<file path="config.mk">
export PLATFORM = asap7
export DESIGN_NAME = exc_ctrl_flat
export DESIGN_NICKNAME = d
export VERILOG_FILES = /design/src/rtl/exc_ctrl_if.sv /design/src/rtl/exc_ctrl.sv /design/src/flat_wrapper.sv
export SDC_FILE = /design/constraint.sdc
export NUM_CORES = 1
export LEC_CHECK = 0
export ABC_CLOCK_PERIOD_IN_PS = 365
export BUFFER_PORTS_ARGS = -buffer_cell BUFx2_ASAP7_75t_R
export CORE_ASPECT_RATIO = 1.2
export CORE_MARGIN = 1
export CORE_UTILIZATION = 50
export CORNER = TC
export CTS_CLUSTER_DIAMETER = 10
export DETAILED_ROUTE_END_ITERATION = 8
export GPL_ROUTABILITY_DRIVEN = 0
export HOLD_SLACK_MARGIN = 12.0
export PLACE_DENSITY = 0.74
export SKIP_CTS_REPAIR_TIMING = 1
export SLEW_MARGIN = 5
export SYNTH_ARGS = -nofsm -noshare
export SYNTH_HDL_FRONTEND = slang
export SYNTH_SLANG_ARGS = --single-unit
</file>
<file path="constraint.sdc">
# times in ps, capacitances in fF
create_clock -name clk -period 365 [get_ports clk]
set_clock_uncertainty 20 [all_clocks]
set_input_delay 18.25 -clock clk [delete_from_list [all_inputs] [get_ports clk]]
set_output_delay 18.25 -clock clk [all_outputs]
set_load 10 [all_outputs]
</file>
<file path="src/rtl/exc_ctrl_if.sv">
// Signal bundle between decode/CP0 (master side) and the exception sequencer exc_ctrl (slave side).
interface exc_ctrl_if;
  logic [31:0] pc_i;
  logic        syscall_i;
  logic        break_i;
  logic        teq_i;
  logic        eret_i;
  logic [31:0] status_i;
  logic [31:0] exc_addr_i;
  logic        exception_o;
  logic        eret_o;
  logic [1:0]  cause_o;
  logic [31:0] epc_o;
  logic        redirect_o;
  logic [31:0] redirect_pc_o;
  logic        in_handler_o;

  modport master (
    output pc_i, syscall_i, break_i, teq_i, eret_i, status_i, exc_addr_i,
    input  exception_o, eret_o, cause_o, epc_o, redirect_o, redirect_pc_o, in_handler_o
  );

  modport slave (
    input  pc_i, syscall_i, break_i, teq_i, eret_i, status_i, exc_addr_i,
    output exception_o, eret_o, cause_o, epc_o, redirect_o, redirect_pc_o, in_handler_o
  );
endinterface

</file>
<file path="src/rtl/exc_ctrl.sv">
// Exception sequencer ahead of CP0: admits, prioritises and sequences traps, with no nesting until eret.
// Optional external interrupt input is enabled by defining EXC_EXT_INT_EN.
module exc_ctrl #(
  parameter logic [31:0] EXC_VECTOR = 32'h0040_0004
) (
  input  logic       clk,
  input  logic       rst,
`ifdef EXC_EXT_INT_EN
  input  logic       ext_int_i,
`endif
  exc_ctrl_if.slave  bus
);

  typedef enum logic [1:0] {
    ST_IDLE    = 2'd0,
    ST_ENTER   = 2'd1,
    ST_HANDLER = 2'd2
  } state_t;

  state_t      state_r, next_state_s;
  logic [3:0]  pending_r, pending_s, accepted_s, pend_all_s, win_s;
  logic [31:0] pc_r [4];
  logic [1:0]  win_idx_s, win_cause_s;
  logic [31:0] win_epc_s;
  logic        take_s, ext_req_s;
  logic        exception_r, eret_r, redirect_r, in_handler_r;
  logic        exception_s, eret_s, redirect_s, in_handler_s;
  logic [1:0]  cause_r, cause_s;
  logic [31:0] epc_r, epc_s, redirect_pc_r, redirect_pc_s;
  logic        unused_s;

`ifdef EXC_EXT_INT_EN
  logic [1:0] ext_sync_r;
  // Two-flop synchroniser for the asynchronous interrupt level.
  always_ff @(posedge clk or negedge rst) begin
    if (!rst) begin
      ext_sync_r <= 2'b00;
    end else begin
      ext_sync_r <= {ext_sync_r[0], ext_int_i};
    end
  end
  assign ext_req_s = ext_sync_r[1];
  assign unused_s  = ^{bus.status_i[31:5]};
`else
  assign ext_req_s = 1'b0;
  assign unused_s  = ^{bus.status_i[31:4]};
`endif

  // Admission filter: a request only survives if globally and individually enabled.
  always_comb begin
    accepted_s = 4'b0000;
    if (bus.status_i[0]) begin
      accepted_s[0] = bus.syscall_i & bus.status_i[1];
      accepted_s[1] = bus.break_i   & bus.status_i[2];
      accepted_s[2] = bus.teq_i     & bus.status_i[3];
      accepted_s[3] = ext_req_s     & bus.status_i[4];
    end else begin
      accepted_s = 4'b0000;
    end
  end

  assign pend_all_s = pending_r | accepted_s;

  // Fixed priority teq > break > ext > syscall over stored and newly accepted requests.
  always_comb begin
    win_s       = 4'b0000;
    win_idx_s   = 2'd0;
    win_cause_s = 2'b00;
    if (pend_all_s[2]) begin
      win_s = 4'b0100; win_idx_s = 2'd2; win_cause_s = 2'b11;
    end else if (pend_all_s[1]) begin
      win_s = 4'b0010; win_idx_s = 2'd1; win_cause_s = 2'b01;
    end else if (pend_all_s[3]) begin
      win_s = 4'b1000; win_idx_s = 2'd3; win_cause_s = 2'b10;
    end else if (pend_all_s[0]) begin
      win_s = 4'b0001; win_idx_s = 2'd0; win_cause_s = 2'b00;
    end else begin
      win_s = 4'b0000; win_idx_s = 2'd0; win_cause_s = 2'b00;
    end
  end

  // An older pending entry keeps its own PC; a fresh one uses the PC in decode now.
  assign win_epc_s = pending_r[win_idx_s] ? pc_r[win_idx_s] : bus.pc_i;
  assign take_s    = (state_r == ST_IDLE) && (|pend_all_s);
  assign pending_s = pend_all_s & ~(take_s ? win_s : 4'b0000);

  // Pending bits and per-bit PCs; a repeat of an already pending kind merges into it.
  always_ff @(posedge clk or negedge rst) begin
    if (!rst) begin
      pending_r <= 4'b0000;
      for (int k = 0; k < 4; k++) pc_r[k] <= 32'h0000_0000;
    end else begin
      pending_r <= pending_s;
      for (int k = 0; k < 4; k++) begin
        if (accepted_s[k] && !pending_r[k]) pc_r[k] <= bus.pc_i;
      end
    end
  end

  // State register.
  always_ff @(posedge clk or negedge rst) begin
    if (!rst) state_r <= ST_IDLE;
    else      state_r <= next_state_s;
  end

  // Next-state logic.
  always_comb begin
    next_state_s = state_r;
    case (state_r)
      ST_IDLE:    next_state_s = take_s ? ST_ENTER : ST_IDLE;
      ST_ENTER:   next_state_s = ST_HANDLER;
      ST_HANDLER: next_state_s = bus.eret_i ? ST_IDLE : ST_HANDLER;
      default:    next_state_s = ST_IDLE;
    endcase
  end

  // Output values for the next cycle; data outputs hold when nothing is issued.
  always_comb begin
    exception_s   = 1'b0;
    eret_s        = 1'b0;
    redirect_s    = 1'b0;
    cause_s       = cause_r;
    epc_s         = epc_r;
    redirect_pc_s = redirect_pc_r;
    in_handler_s  = (next_state_s == ST_HANDLER);
    if (take_s) begin
      exception_s   = 1'b1;
      redirect_s    = 1'b1;
      cause_s       = win_cause_s;
      epc_s         = win_epc_s;
      redirect_pc_s = EXC_VECTOR;
    end else if ((state_r == ST_HANDLER) && bus.eret_i) begin
      eret_s        = 1'b1;
      redirect_s    = 1'b1;
      redirect_pc_s = bus.exc_addr_i;
    end else begin
      exception_s   = 1'b0;
      eret_s        = 1'b0;
    end
  end

  // Output registers.
  always_ff @(posedge clk or negedge rst) begin
    if (!rst) begin
      exception_r   <= 1'b0;
      eret_r        <= 1'b0;
      redirect_r    <= 1'b0;
      in_handler_r  <= 1'b0;
      cause_r       <= 2'b00;
      epc_r         <= 32'h0000_0000;
      redirect_pc_r <= 32'h0000_0000;
    end else begin
      exception_r   <= exception_s;
      eret_r        <= eret_s;
      redirect_r    <= redirect_s;
      in_handler_r  <= in_handler_s;
      cause_r       <= cause_s;
      epc_r         <= epc_s;
      redirect_pc_r <= redirect_pc_s;
    end
  end

  assign bus.exception_o   = exception_r;
  assign bus.eret_o        = eret_r;
  assign bus.redirect_o    = redirect_r;
  assign bus.in_handler_o  = in_handler_r;
  assign bus.cause_o       = cause_r;
  assign bus.epc_o         = epc_r;
  assign bus.redirect_pc_o = redirect_pc_r;

endmodule

</file>
<file path="src/flat_wrapper.sv">
// flat-port wrapper written by rule: the top's interface ports become plain ports
module exc_ctrl_flat 
#(
  parameter logic [31:0] EXC_VECTOR = 32'h0040_0004
)
  (clk, rst, bus_pc_i, bus_syscall_i, bus_break_i, bus_teq_i, bus_eret_i, bus_status_i, bus_exc_addr_i, bus_exception_o, bus_eret_o, bus_cause_o, bus_epc_o, bus_redirect_o, bus_redirect_pc_o, bus_in_handler_o);
  exc_ctrl_if bus_i ();
  input  logic clk;
  input  logic rst;
  input wire logic [$bits(bus_i.pc_i)-1:0] bus_pc_i;
  input wire logic [$bits(bus_i.syscall_i)-1:0] bus_syscall_i;
  input wire logic [$bits(bus_i.break_i)-1:0] bus_break_i;
  input wire logic [$bits(bus_i.teq_i)-1:0] bus_teq_i;
  input wire logic [$bits(bus_i.eret_i)-1:0] bus_eret_i;
  input wire logic [$bits(bus_i.status_i)-1:0] bus_status_i;
  input wire logic [$bits(bus_i.exc_addr_i)-1:0] bus_exc_addr_i;
  output wire logic [$bits(bus_i.exception_o)-1:0] bus_exception_o;
  output wire logic [$bits(bus_i.eret_o)-1:0] bus_eret_o;
  output wire logic [$bits(bus_i.cause_o)-1:0] bus_cause_o;
  output wire logic [$bits(bus_i.epc_o)-1:0] bus_epc_o;
  output wire logic [$bits(bus_i.redirect_o)-1:0] bus_redirect_o;
  output wire logic [$bits(bus_i.redirect_pc_o)-1:0] bus_redirect_pc_o;
  output wire logic [$bits(bus_i.in_handler_o)-1:0] bus_in_handler_o;
  assign bus_i.pc_i = bus_pc_i;
  assign bus_i.syscall_i = bus_syscall_i;
  assign bus_i.break_i = bus_break_i;
  assign bus_i.teq_i = bus_teq_i;
  assign bus_i.eret_i = bus_eret_i;
  assign bus_i.status_i = bus_status_i;
  assign bus_i.exc_addr_i = bus_exc_addr_i;
  assign bus_exception_o = bus_i.exception_o;
  assign bus_eret_o = bus_i.eret_o;
  assign bus_cause_o = bus_i.cause_o;
  assign bus_epc_o = bus_i.epc_o;
  assign bus_redirect_o = bus_i.redirect_o;
  assign bus_redirect_pc_o = bus_i.redirect_pc_o;
  assign bus_in_handler_o = bus_i.in_handler_o;
  exc_ctrl #(.EXC_VECTOR(EXC_VECTOR)) u_core (.clk(clk), .rst(rst), .bus(bus_i));
endmodule
</file>
==> results of run 1 <==
==> through the flow <==
step                      cells  power (mW)  setup WS (ps)
final                      1467        3.13           40.4
after global routing       1467        3.23           31.3
after CTS                  1222        3.03           52.4
after detailed placement   1190        2.56           56.8
after global placement     1190        2.55           59.5
after floorplan             961        2.38           61.8
==> cells by family (layout without fill, tap and decap cells) <==
| family | Yosys count | count (layout) | synth area share, % |
|---|---|---|---|
| compound gates | 264 | 264 | 22.6 |
| other cells | 1 | 170 | 0.0364 |
| buf+inv | 142 | 524 | 7.72 |
| simple gates | 215 | 215 | 16.1 |
| flops | 170 | 170 | 53.6 |
==> path summary, 6_finish.rpt <==
kind | from | to | slack (ps) | depth (start not counted)
setup / recovery | u_core.pending_r[2] | u_core.bus.epc_o[18] | 40 | 4
hold / removal | bus_exc_addr_i[18] | u_core.bus.redirect_pc_o[18] | -56 | 2
setup reg to reg | u_core.pending_r[2] | u_core.bus.epc_o[18] | 40 | 4
hold reg to reg | u_core.bus.cause_o[1] | u_core.bus.cause_o[1] | 39 | 1
max in group asynchronous | rst | u_core.pc_r[96] | 151 | 6
min in group asynchronous | rst | u_core.pc_r[49] | 15 | 5
==> sequential cells by signal, summed over array words and instances, names as in the netlist <==
signal,flops
u_core.state_r,1
u_core.bus.redirect_o,1
u_core.bus.redirect_pc_o,32
u_core.pending_r,4
u_core.bus.epc_o,32
u_core.bus.eret_o,1
u_core.bus.cause_o,2
u_core.bus.in_handler_o,1
u_core.pc_r,96
==> area by class of cell <==
cell class	instances	area share [%]
clock buffer	20	2.37
clock inverter	12	1.19
inverter	79	2.16
multi-input combinational	479	28.6
sequential	170	39.7
tap	124	2.23
tie	170	4.58
timing repair buffer	413	19.2
==> layer usage <==
layer  track usage (%)  share of wire, %  wire length, um
M2                22.3                35              916
M3                19.3                51             1340
M4                2.53                11              282
M5                3.51               3.5               91
M6                   0                 0                0
M7                   0                 0                0
==> synth_stat cells <==
| cell | number | area share [%] |
|---|---|---|
| AO221x1 | 1 | 0.12 |
| AO32x1 | 25 | 2.4 |
| AND3x1 | 4 | 0.29 |
| OR3x1 | 3 | 0.22 |
| AOI22x1 | 1 | 0.12 |
| BUFx6f | 6 | 0.73 |
| INVx1 | 78 | 2.8 |
| AND2x2 | 5 | 0.36 |
| AO32x2 | 7 | 0.76 |
| BUFx3 | 1 | 0.073 |
| BUFx12f | 3 | 0.65 |
| NAND2x1 | 67 | 4.9 |
| AOI21x1 | 32 | 3.1 |
| DFFASRHQNx1 | 170 | 54 |
| AOI211x1 | 1 | 0.15 |
| TIEHIx1 | 1 | 0.036 |
| OA211x2 | 63 | 6.1 |
| NAND3x2 | 2 | 0.48 |
| AO21x1 | 131 | 9.5 |
| NOR2x1 | 97 | 7.1 |
| OA21x2 | 3 | 0.25 |
| INVx4 | 1 | 0.073 |
| BUFx2 | 49 | 3.0 |
| BUFx4f | 4 | 0.39 |
| AND4x1 | 4 | 0.34 |
| OR2x2 | 32 | 2.3 |
| NAND3x1 | 1 | 0.13 |
==> where the power goes <==
group          total, mW  switching (mW)  internal [mW]
Clock              0.467           0.228          0.238
Combinational       1.67           0.951          0.716
Sequential         0.999           0.145          0.854
Total               3.13            1.32           1.81
==> qor_table.md, run 1 <==
| Step | Result | This run |
|:---|:---|:---|
| synthesis | Ys Warns | 1 |
| floorplan | Row count | 62 |
| pwr | Total power density per cell area | 19,300 mW/mm2 |
| cells and area | Antenna cell count | 0 |
| clock tree | Longest Clk Path Bufs | 2 |
| global route | Number of global-route vias before repair | 7,652 |
| cells and area | Most used cells in the layout excluding fill and tap cells | 388 x BUFx2, 170 x DFFASRHQNx1, 170 x TIEHIx1, 130 x AO21x1, 97 x NOR2x1 |
| global route | Combined global-route utilization of all metal layers | 9.65% |
| placement | Buffers added on ports | 143 |
| cells and area | Fraction of final layout cells sized beyond drive strength 1 | 41.7% |
| sta | Setup TNS | 0 ps |
| worst setup path | Arrival time of the worst setup path | 369 ps |
| clock tree | Number of clock sinks seen by CTS | 170 |
| worst setup path | Required time at the endpoint of the critical path | 410 ps |
| worst setup path | Slowest stage delay, CP | 78 ps |
| sta | Worst hold-check slack | -56.5 ps |
| global route | Pin count of the biggest net entering global routing | 63 |
| routing | Vias per inst | 6.38 |
| sta | Fin crit share | 88.9% |
| floorplan | Die W | 16.2 um |
| global route | Wire length of the first global-routing pass | 3870 um |
| worst setup path | Maximum fanout along the worst path | 58 |
| routing | Drt total wl | 2630 um |
| sta | RSZ-0062 raised after global routing | false |
| synthesis | Count of different cell masters after synthesis | 27 |
| routing | Via Count | 9,358 |
| floorplan | DIE HEIGHT | 19.0 um |
| clock tree | H-tree depth | 4 |
| synthesis | Register area share after synthesis | 53.6% |
| routing | DRC violation count after routing | 0 |
| cells and area | Area of all placed cells without fillers | 162 um2 |
| sta | Worst relative slew slack | 26.4% |
| sta | Setup-violating endpoint count in the final report | 0 |
| worst setup path | Setup crit end kind | flip-flop |
| pwr | Static Leakage | 107 nW |
| global route | Final global-route overflow total | 0 |
| routing | First drt pass iteration count | 4 |
| worst setup path | Buf+Inv Stages, Crit Path | 1 |
| synthesis | Post-synthesis average cell area | 0.152 um2 |
| routing | Routed length per instance | 1.79 um |
| sta | Post-layout minimum cycle time | 325 ps |
| synthesis | Netlist area before placement | 120 um2 |
| min path | Path type of the worst min-delay path | input port to flip-flop |
| cells and area | Final layout net count | 1,432 |
| placement | Placed Instance Area | 139 um2 |
| routing | Detail Route Antenna Nets | 0 |
| clock tree | Root buf cell | BUFx4 |
| clock tree | CTS tree | built |
| floorplan | Die Area | 307 um2 |
| cells and area | Area of the multi-input gates | 46.5 um2 |
| floorplan | Placeable Area | 236 um2 |
| cells and area | Number of fill cells in the layout | 1,206 |
| sta | Count of final hold-check violations | 37 |
| pwr | Peak VDD IR | 7440 uV |
| placement | HPWL reported at the end of detailed placement | 1580 um |
| cells and area | Utilization of the core after routing | 68.8% |
| worst setup path | Delay-heaviest family, CP | compound AO/OA/AOI/OAI gates |
| worst setup path | Cell chain of the critical path | AND4x1, AO21x2, BUFx6f, AO32x2 |
| synthesis | Synthesized flop and latch total | 170 |
| sta | Top achievable clock speed | 3.08 GHz |
| worst setup path | Worst setup SP type | flip-flop |
| clock tree | Clk Latency, worst-skew pair | 86 ps |
| floorplan | Total I/O pin count | 172 |
| worst setup path | Highest-delay cell along the critical path | DFFASRHQNx1 |
| job | Max-capacitance violation count | 0 |
| worst setup path | WS Path Type | flip-flop to flip-flop |
| clock tree | Clock edge transition at the registers on the reported setup and hold paths | 17 ps |
| synthesis | Gate count of the mapped netlist | 792 |
| sta | Actual transition at the worst max-transition pin | 236 ps |
| sta | Number of pins exceeding their max-slew limit in the final report | 0 |
| cells and area | Area delta synth->final | 35.0% |
| clock tree | Number of clock buffers inserted by TritonCTS | 17 |
| cells and area | Most frequent standard cell in the layout excluding fill and tap cells | BUFx2 |
| floorplan | Starting Density | 51.0% |
| outcome | Result of the run | complete, but fails checks |
| routing | Initial drt markers | 278 |
| cells and area | FF/Latch Area | 64.4 um2 |
| outcome | Violated checks | negative hold slack |
(Power assumes the default switching activity.)
==> run 2, diff against run 1 <==
--- a/config.mk
+++ b/config.mk
@@ -9,13 +9,13 @@
 export BUFFER_PORTS_ARGS = -buffer_cell BUFx2_ASAP7_75t_R
 export CORE_ASPECT_RATIO = 1.2
 export CORE_MARGIN = 1
-export CORE_UTILIZATION = 50
+export CORE_UTILIZATION = 55
 export CORNER = TC
 export CTS_CLUSTER_DIAMETER = 10
 export DETAILED_ROUTE_END_ITERATION = 8
 export GPL_ROUTABILITY_DRIVEN = 0
 export HOLD_SLACK_MARGIN = 12.0
-export PLACE_DENSITY = 0.74
+export PLACE_DENSITY = 0.8
 export SKIP_CTS_REPAIR_TIMING = 1
 export SLEW_MARGIN = 5
 export SYNTH_ARGS = -nofsm -noshare
==> run 2 against run 1 <==
Cell count is 0.48% lower. Worst hold slack improved by 0.64 ps. The flow still finishes with violations (negative hold slack). Setup slack got worse by 4.9 ps.
==> qor_table.md, run 2 (synthesis results as in run 1) <==
| Step | Result | This run | Change |
|:---|:---|:---|:---|
| outcome | Result of the run | complete, but fails checks |  |
| outcome | Violated checks | negative hold slack |  |
| worst setup path | Cell chain of the critical path | INVx2, NOR2x1, BUFx3, NOR2x1, AO21x1, BUFx2 |  |
| sta | Actual transition at the worst max-transition pin | 121 ps | -115 ps |
| sta | Setup-violating endpoint count in the final report | 0 | unchanged |
| pwr | Static Leakage | 107 nW | -0.20% |
| routing | Initial drt markers | 240 | -14% |
| routing | Vias per inst | 6.47 | +1.4% |
| cells and area | Area delta synth->final | 34.5% |  |
| pwr | Sum of internal, switching and leakage power | 3.12 mW | -0.26% |
| clock tree | CTS tree | built |  |
| cells and area | Number of fill cells in the layout | 1,018 | -16% |
| floorplan | Die Area | 282 um2 | -8.1% |
| clock tree | Clk Latency, worst-skew pair | 85 ps | -2 ps |
| pwr | Net switching component of the power | 1.32 mW | -0.50% |
| global route | Pin count of the biggest net entering global routing | 63 | unchanged |
| sta | Smallest setup slack after layout | 35.6 ps | -4.85 ps |
| sta | Number of pins exceeding their max-slew limit in the final report | 0 | unchanged |
| global route | Wire length of the first global-routing pass | 3840 um | -0.80% |
| routing | First drt pass iteration count | 4 | unchanged |
| placement | HPWL reported at the end of detailed placement | 1580 um | +0.36% |
| pwr | Net switching share of the total power | 42.2% | -0.10 points |
| worst setup path | Slowest stage delay, CP | 78 ps | about the same |
| placement | Post-placement cell count | 1,182 | -0.67% |
| routing | Drt total wl | 2650 um | +0.88% |
| sta | Post-layout minimum cycle time | 329 ps | +4.85 ps |
| worst setup path | Delay-heaviest family, CP | buffers and inverters |  |
| routing | Via Count | 9,444 | +0.92% |
| job | Max-capacitance violation count | 0 | unchanged |
| pwr | Sequential share of power | 32.1% | +0.2 points |
| cells and area | Area of the multi-input gates | 46.5 um2 | unchanged |
| sta | Top achievable clock speed | 3.04 GHz | -1.5% |
| cells and area | Most frequent standard cell in the layout excluding fill and tap cells | BUFx2 |  |
| clock tree | Number of clock sinks seen by CTS | 170 | unchanged |
| pwr | Clock Power Share | 14.6% | -0.3 points |
| placement | Placed Instance Area | 138 um2 | -0.21% |
| cells and area | Largest register by flop count | u_core.pc_r |  |
| clock tree | Number of clock buffers inserted by TritonCTS | 17 | unchanged |
| worst setup path | Worst setup SP type | flip-flop |  |
| floorplan | Placeable Area | 214 um2 | -9.2% |
| pwr | Peak VDD IR | 7110 uV | -4.4% |
| sta | Count of final hold-check violations | 38 | +2.7% |
| worst setup path | Cell mode on critical path | NOR2x1 |  |
| sta | Setup TNS | 0 ps | unchanged |
| worst setup path | Required time at the endpoint of the critical path | 411 ps | +2 ps |
| sta | Worst hold-check slack | -55.9 ps | +0.645 ps |
| clock tree | Longest Clk Path Bufs | 2 | unchanged |
| floorplan | Total I/O pin count | 172 | unchanged |
| placement | Worst slack at placement | 55.2 ps | -1.60 ps |
| floorplan | DIE HEIGHT | 18.2 um | -4.2% |
| sta | RSZ-0062 raised after global routing | false |  |
| worst setup path | Setup crit end kind | flip-flop |  |
| sta | Worst relative slew slack | 62.3% | +36 points |
| cells and area | Most used cells in the layout excluding fill and tap cells | 388 x BUFx2, 170 x DFFASRHQNx1, 170 x TIEHIx1, 130 x AO21x1, 97 x NOR2x1 |  |
| worst setup path | Arrival time of the worst setup path | 376 ps | +7 ps |
| floorplan | Starting Density | 56.1% | +5.2 points |
| placement | Buffers added on ports | 143 | unchanged |
| worst setup path | Buf+Inv Stages, Crit Path | 3 | +2 |
| global route | Number of global-route vias before repair | 7,654 | +0.026% |
| clock tree | Root buf cell | BUFx4 |  |
| routing | Routed length per instance | 1.82 um | +1.4% |
| cells and area | Final layout net count | 1,431 | -0.070% |
| routing | DRC violation count after routing | 0 | unchanged |
| global route | Final global-route overflow total | 0 | unchanged |
| global route | Combined global-route utilization of all metal layers | 10.5% | +0.81 points |
| cells and area | FF/Latch Area | 64.4 um2 | unchanged |
| clock tree | H-tree depth | 4 | unchanged |
| cells and area | Area of all placed cells without fillers | 162 um2 | -0.39% |
| cells and area | Flip-flop count of the largest register, all copies and words added | 96 | unchanged |
| pwr | Combinational fraction of design power | 53.3% | about the same |
| pwr | Cell internal power dissipation | 1.81 mW | about the same |
| cells and area | Number of non-filler instances in the completed layout | 1,460 | -0.48% |
| worst setup path | Highest-delay cell along the critical path | DFFASRHQNx1 |  |
| floorplan | Die W | 15.5 um | -4.1% |
| worst setup path | Minimum setup slack among reg-to-reg paths | 36 ps | -5 ps |
| routing | Detail Route Antenna Nets | 0 | unchanged |
| worst setup path | Maximum fanout along the worst path | 36 | -38% |
| worst setup path | WS Path Type | flip-flop to flip-flop |  |
| floorplan | Row count | 59 | -4.8% |
| cells and area | Utilization of the core after routing | 75.5% | +6.7 points |
| cells and area | Antenna cell count | 0 | unchanged |
| clock tree | Clock edge transition at the registers on the reported setup and hold paths | 18 ps | about the same |
| pwr | Total power density per cell area | 19,300 mW/mm2 | +0.14% |
| sta | Fin crit share | 90.3% | +1.3 points |
| min path | Path type of the worst min-delay path | input port to flip-flop |  |
| cells and area | Fraction of final layout cells sized beyond drive strength 1 | 41.7% | -0.043 points |
==> run 2: changes by cell type in the layout (fill, tap and decap cells not counted), sizes merged <==
cell | before | now
CKINVDC | 3 | 1
INV | 88 | 89
==> run 2: worst reg2reg max path: stages, from the launching register on <==
cell	delay, ps
DFFASRHQNx1	78
INVx2	50
NOR2x1	33
BUFx3	64
NOR2x1	27
AO21x1	20
BUFx2	19
==> run 2: layer usage <==
layer | vias up | routed length (um) | global-route usage (%)
M1 | 3559 | - | -
M2 | 5089 | 879 | 23.9
M3 | 695 | 1390 | 21.1
M4 | 101 | 288 | 3.10
M5 | 0 | 91 | 3.38
M6 | 0 | 0 | 0
M7 | - | 0 | 0
==> run 2: layout make-up <==
class | instances | area share (%)
sequential | 170 | 39.8
multi-input combinational | 479 | 28.8
timing repair buffer | 412 | 19.3
tie | 170 | 4.60
clock buffer | 21 | 2.47
inverter | 79 | 2.17
tap | 118 | 2.13
clock inverter | 11 | 0.775
==> run 2: final timing paths <==
check | from | end | cells after the start
worst max-delay path | u_core.pending_r[2] | u_core.pc_r[50] | 6
worst min-delay path | bus_exc_addr_i[3] | u_core.bus.redirect_pc_o[3] | 2
worst max register to register | u_core.pending_r[2] | u_core.pc_r[50] | 6
worst min register to register | u_core.bus.cause_o[1] | u_core.bus.cause_o[1] | 1
max in group asynchronous | rst | u_core.bus.redirect_pc_o[30] | 8
min in group asynchronous | rst | u_core.pc_r[98] | 7
==> run 2: power groups by stage <==
stage / Sequential [mW] / Combinational, mW / Clock, mW
final: 1.00 / 1.67 / 0.457
after global routing: 1.01 / 1.73 / 0.477
after CTS: 1.00 / 1.55 / 0.460
after detailed placement: 1.01 / 1.55 / 0
after global placement: 1.01 / 1.53 / 0
after floorplan: 0.995 / 1.38 / 0
==> run 3, diff against run 2 <==
--- a/config.mk
+++ b/config.mk
@@ -9,13 +9,13 @@
 export BUFFER_PORTS_ARGS = -buffer_cell BUFx2_ASAP7_75t_R
 export CORE_ASPECT_RATIO = 1.2
 export CORE_MARGIN = 1
-export CORE_UTILIZATION = 55
+export CORE_UTILIZATION = 33
 export CORNER = TC
 export CTS_CLUSTER_DIAMETER = 10
 export DETAILED_ROUTE_END_ITERATION = 8
 export GPL_ROUTABILITY_DRIVEN = 0
 export HOLD_SLACK_MARGIN = 12.0
-export PLACE_DENSITY = 0.8
+export PLACE_DENSITY_LB_ADDON = 0.1
 export SKIP_CTS_REPAIR_TIMING = 1
 export SLEW_MARGIN = 5
 export SYNTH_ARGS = -nofsm -noshare
==> run 3 against run 2 <==
The flow still finishes with violations (negative hold slack). Core utilization is 30 points lower. Total power hardly changed. Setup slack worse by 14 ps. First-iteration DRC count is 18% lower. Sequential share of layout area is 0.49 points lower. Die area is 58% higher. Critical path depth is 1 higher. Final area is 1.2% higher. Non-clock buffer count is 10 higher. Cell count is 3.2% higher. Sequential power hardly changed. Largest power group unchanged.
==> qor_table.md, run 3 (synthesis results as in run 1) <==
| Step | Result | This run | Change |
|:---|:---|:---|:---|
| sta | Worst hold-check slack | -58.3 ps | -2.45 ps |
| worst setup path | Arrival time of the worst setup path | 403 ps | +27 ps |
| cells and area | Most frequent standard cell in the layout excluding fill and tap cells | BUFx2 |  |
| cells and area | Most used cells in the layout excluding fill and tap cells | 394 x BUFx2, 170 x DFFASRHQNx1, 170 x TIEHIx1, 130 x AO21x1, 97 x NOR2x1 |  |
| outcome | Result of the run | complete, but fails checks |  |
| clock tree | CTS tree | built |  |
| sta | Setup TNS | 0 ps | unchanged |
| cells and area | Largest register by flop count | u_core.pc_r |  |
| global route | Wire length of the first global-routing pass | 4210 um | +9.6% |
| cells and area | Number of fill cells in the layout | 1,963 | +93% |
| cells and area | Area of all placed cells without fillers | 164 um2 | +1.2% |
| pwr | Peak VDD IR | 4620 uV | -35% |
| sta | Worst relative slew slack | 16.9% | -45 points |
| clock tree | Root buf cell | BUFx4 |  |
| floorplan | Total I/O pin count | 172 | unchanged |
| routing | DRC violation count after routing | 0 | unchanged |
| placement | Buffers added on ports | 143 | unchanged |
| worst setup path | Worst setup SP type | flip-flop |  |
| routing | Routed length per instance | 1.92 um | +5.9% |
| floorplan | Placeable Area | 361 um2 | +69% |
| worst setup path | Slowest stage delay, CP | 73 ps | -5 ps |
| placement | HPWL reported at the end of detailed placement | 1740 um | +9.8% |
| routing | Initial drt markers | 197 | -18% |
| min path | Number of cells on the worst hold path | 2 | unchanged |
| cells and area | Number of non-filler instances in the completed layout | 1,506 | +3.2% |
| clock tree | Longest Clk Path Bufs | 2 | unchanged |
| worst setup path | Highest-delay cell along the critical path | DFFASRHQNx1 |  |
| sta | Count of final hold-check violations | 37 | -2.6% |
| global route | Pin count of the biggest net entering global routing | 81 | +29% |
| worst setup path | Setup crit end kind | flip-flop |  |
| routing | Vias per inst | 6.15 | -5.0% |
| worst setup path | Capture point of the worst reg-to-reg path | u_core.pc_r[92] |  |
| sta | Actual transition at the worst max-transition pin | 266 ps | +145 ps |
| pwr | Sum of internal, switching and leakage power | 3.12 mW | about the same |
| cells and area | Final layout net count | 1,441 | +0.70% |
| worst setup path | Worst R2R Start | u_core.pending_r[1] |  |
| clock tree | Number of clock buffers inserted by TritonCTS | 17 | unchanged |
| worst setup path | Maximum fanout along the worst path | 34 | -5.6% |
| clock tree | H-tree depth | 4 | unchanged |
| cells and area | Fraction of final layout cells sized beyond drive strength 1 | 42.1% | +0.43 points |
| worst setup path | Worst r2r path cells | 7 | +1 |
| outcome | Violated checks | negative hold slack |  |
| floorplan | Starting Density | 33.3% | -23 points |
| min path | Worst min-delay path endpoint | u_core.bus.redirect_pc_o[21] |  |
| sta | Top achievable clock speed | 2.92 GHz | -3.9% |
| worst setup path | Cell chain of the critical path | BUFx3, AND4x1, BUFx2, BUFx3, NOR2x1, AO21x1, BUFx2 |  |
| floorplan | Die Area | 445 um2 | +58% |
| clock tree | Clk Latency, worst-skew pair | 87 ps | +2 ps |
| sta | Post-layout minimum cycle time | 343 ps | +13.5 ps |
| routing | Detail Route Antenna Nets | 0 | unchanged |
| worst setup path | Required time at the endpoint of the critical path | 425 ps | +14 ps |
| clock tree | Clock edge transition at the registers on the reported setup and hold paths | 17 ps | about the same |
| placement | Post-placement cell count | 1,222 | +3.4% |
| routing | Via Count | 9,258 | -2.0% |
| placement | Placed Instance Area | 140 um2 | +1.0% |
| cells and area | Flip-flop count of the largest register, all copies and words added | 96 | unchanged |
| cells and area | Antenna cell count | 0 | unchanged |
| min path | Startpoint of the most critical hold path | bus_exc_addr_i[21] |  |
| job | Max-capacitance violation count | 0 | unchanged |
| pwr | Static Leakage | 108 nW | +0.95% |
| routing | Drt total wl | 2890 um | +9.2% |
| clock tree | Number of clock sinks seen by CTS | 170 | unchanged |
| cells and area | Area delta synth->final | 36.2% |  |
| routing | First drt pass iteration count | 3 | -1 |
| min path | Path type of the worst min-delay path | input port to flip-flop |  |
| pwr | Total power density per cell area | 19,100 mW/mm2 | -1.3% |
| worst setup path | Minimum setup slack among reg-to-reg paths | 22 ps | -14 ps |
| sta | RSZ-0062 raised after global routing | false |  |
| global route | Combined global-route utilization of all metal layers | 7.54% | -2.9 points |
| worst setup path | WS Path Type | flip-flop to flip-flop |  |
| floorplan | DIE HEIGHT | 22.9 um | +26% |
| floorplan | Row count | 77 | +31% |
| global route | Final global-route overflow total | 0 | unchanged |
| sta | Fin crit share | 94.0% | +3.7 points |
| sta | Setup-violating endpoint count in the final report | 0 | unchanged |
| worst setup path | Buf+Inv Stages, Crit Path | 4 | +1 |
| worst setup path | Delay-heaviest family, CP | buffers and inverters |  |
| floorplan | Die W | 19.4 um | +25% |
| sta | Number of pins exceeding their max-slew limit in the final report | 0 | unchanged |
| global route | Number of global-route vias before repair | 7,497 | -2.1% |
==> run 3: report_power, final <==
| group | switching, mW | internal [mW] | leakage [nW] |
|---|---|---|---|
| combinational | 0.949 | 0.713 | 71.7 |
| clock | 0.234 | 0.228 | 7.11 |
| sequential | 0.143 | 0.854 | 28.8 |
| total | 1.33 | 1.80 | 108 |
==> run 3: cell type report <==
class / count / area (um2) / share of cell area [%]
sequential: 170 / 64.4 / 39.4
multi-input combinational: 479 / 46.5 / 28.4
timing repair buffer: 422 / 31.9 / 19.5
tie: 170 / 7.44 / 4.54
tap: 154 / 4.49 / 2.74
clock buffer: 19 / 3.65 / 2.23
inverter: 79 / 3.51 / 2.15
clock inverter: 13 / 1.78 / 1.09
==> run 3: worst max path at each step <==
| stage | startpoint | endpoint | slack, ps | depth (start not counted) |
|---|---|---|---|---|
| 5_1_grt | u_core.pending_r[1] | u_core.pc_r[92] | 9 | 7 |
| 3_5_place_dp | u_core.pending_r[0] | u_core.bus.epc_o[0] | 44 | 6 |
| 6_report | u_core.pending_r[1] | u_core.pc_r[92] | 22 | 7 |
| 4_1_cts | u_core.pending_r[0] | u_core.bus.epc_o[29] | 43 | 6 |
| 2_1_floorplan | u_core.state_r[0] | u_core.bus.redirect_pc_o[22] | 62 | 6 |
| 3_3_place_gp | u_core.pending_r[0] | u_core.bus.epc_o[1] | 46 | 6 |
==> run 3: layer usage <==
| metal | routed length (um) | vias up | share of wire, % | GRT usage [%] |
|---|---|---|---|---|
| M1 | - | 3579 | - | - |
| M2 | 1230 | 5228 | 42 | 18.3 |
| M3 | 1400 | 380 | 48 | 14.2 |
| M4 | 173 | 71 | 6.0 | 1.76 |
| M5 | 96 | 0 | 3.3 | 2.96 |
| M6 | 0 | 0 | 0 | 0 |
| M7 | 0 | - | 0 | 0 |
==> run 3: through the flow <==
step           util (%)  worst slack (ps)
2_1_floorplan         -              61.8
3_3_place_gp       38.7              46.1
3_5_place_dp       38.7              44.5
4_1_cts            40.2              43.3
5_1_grt            45.3              9.38
6_report           45.3              22.0
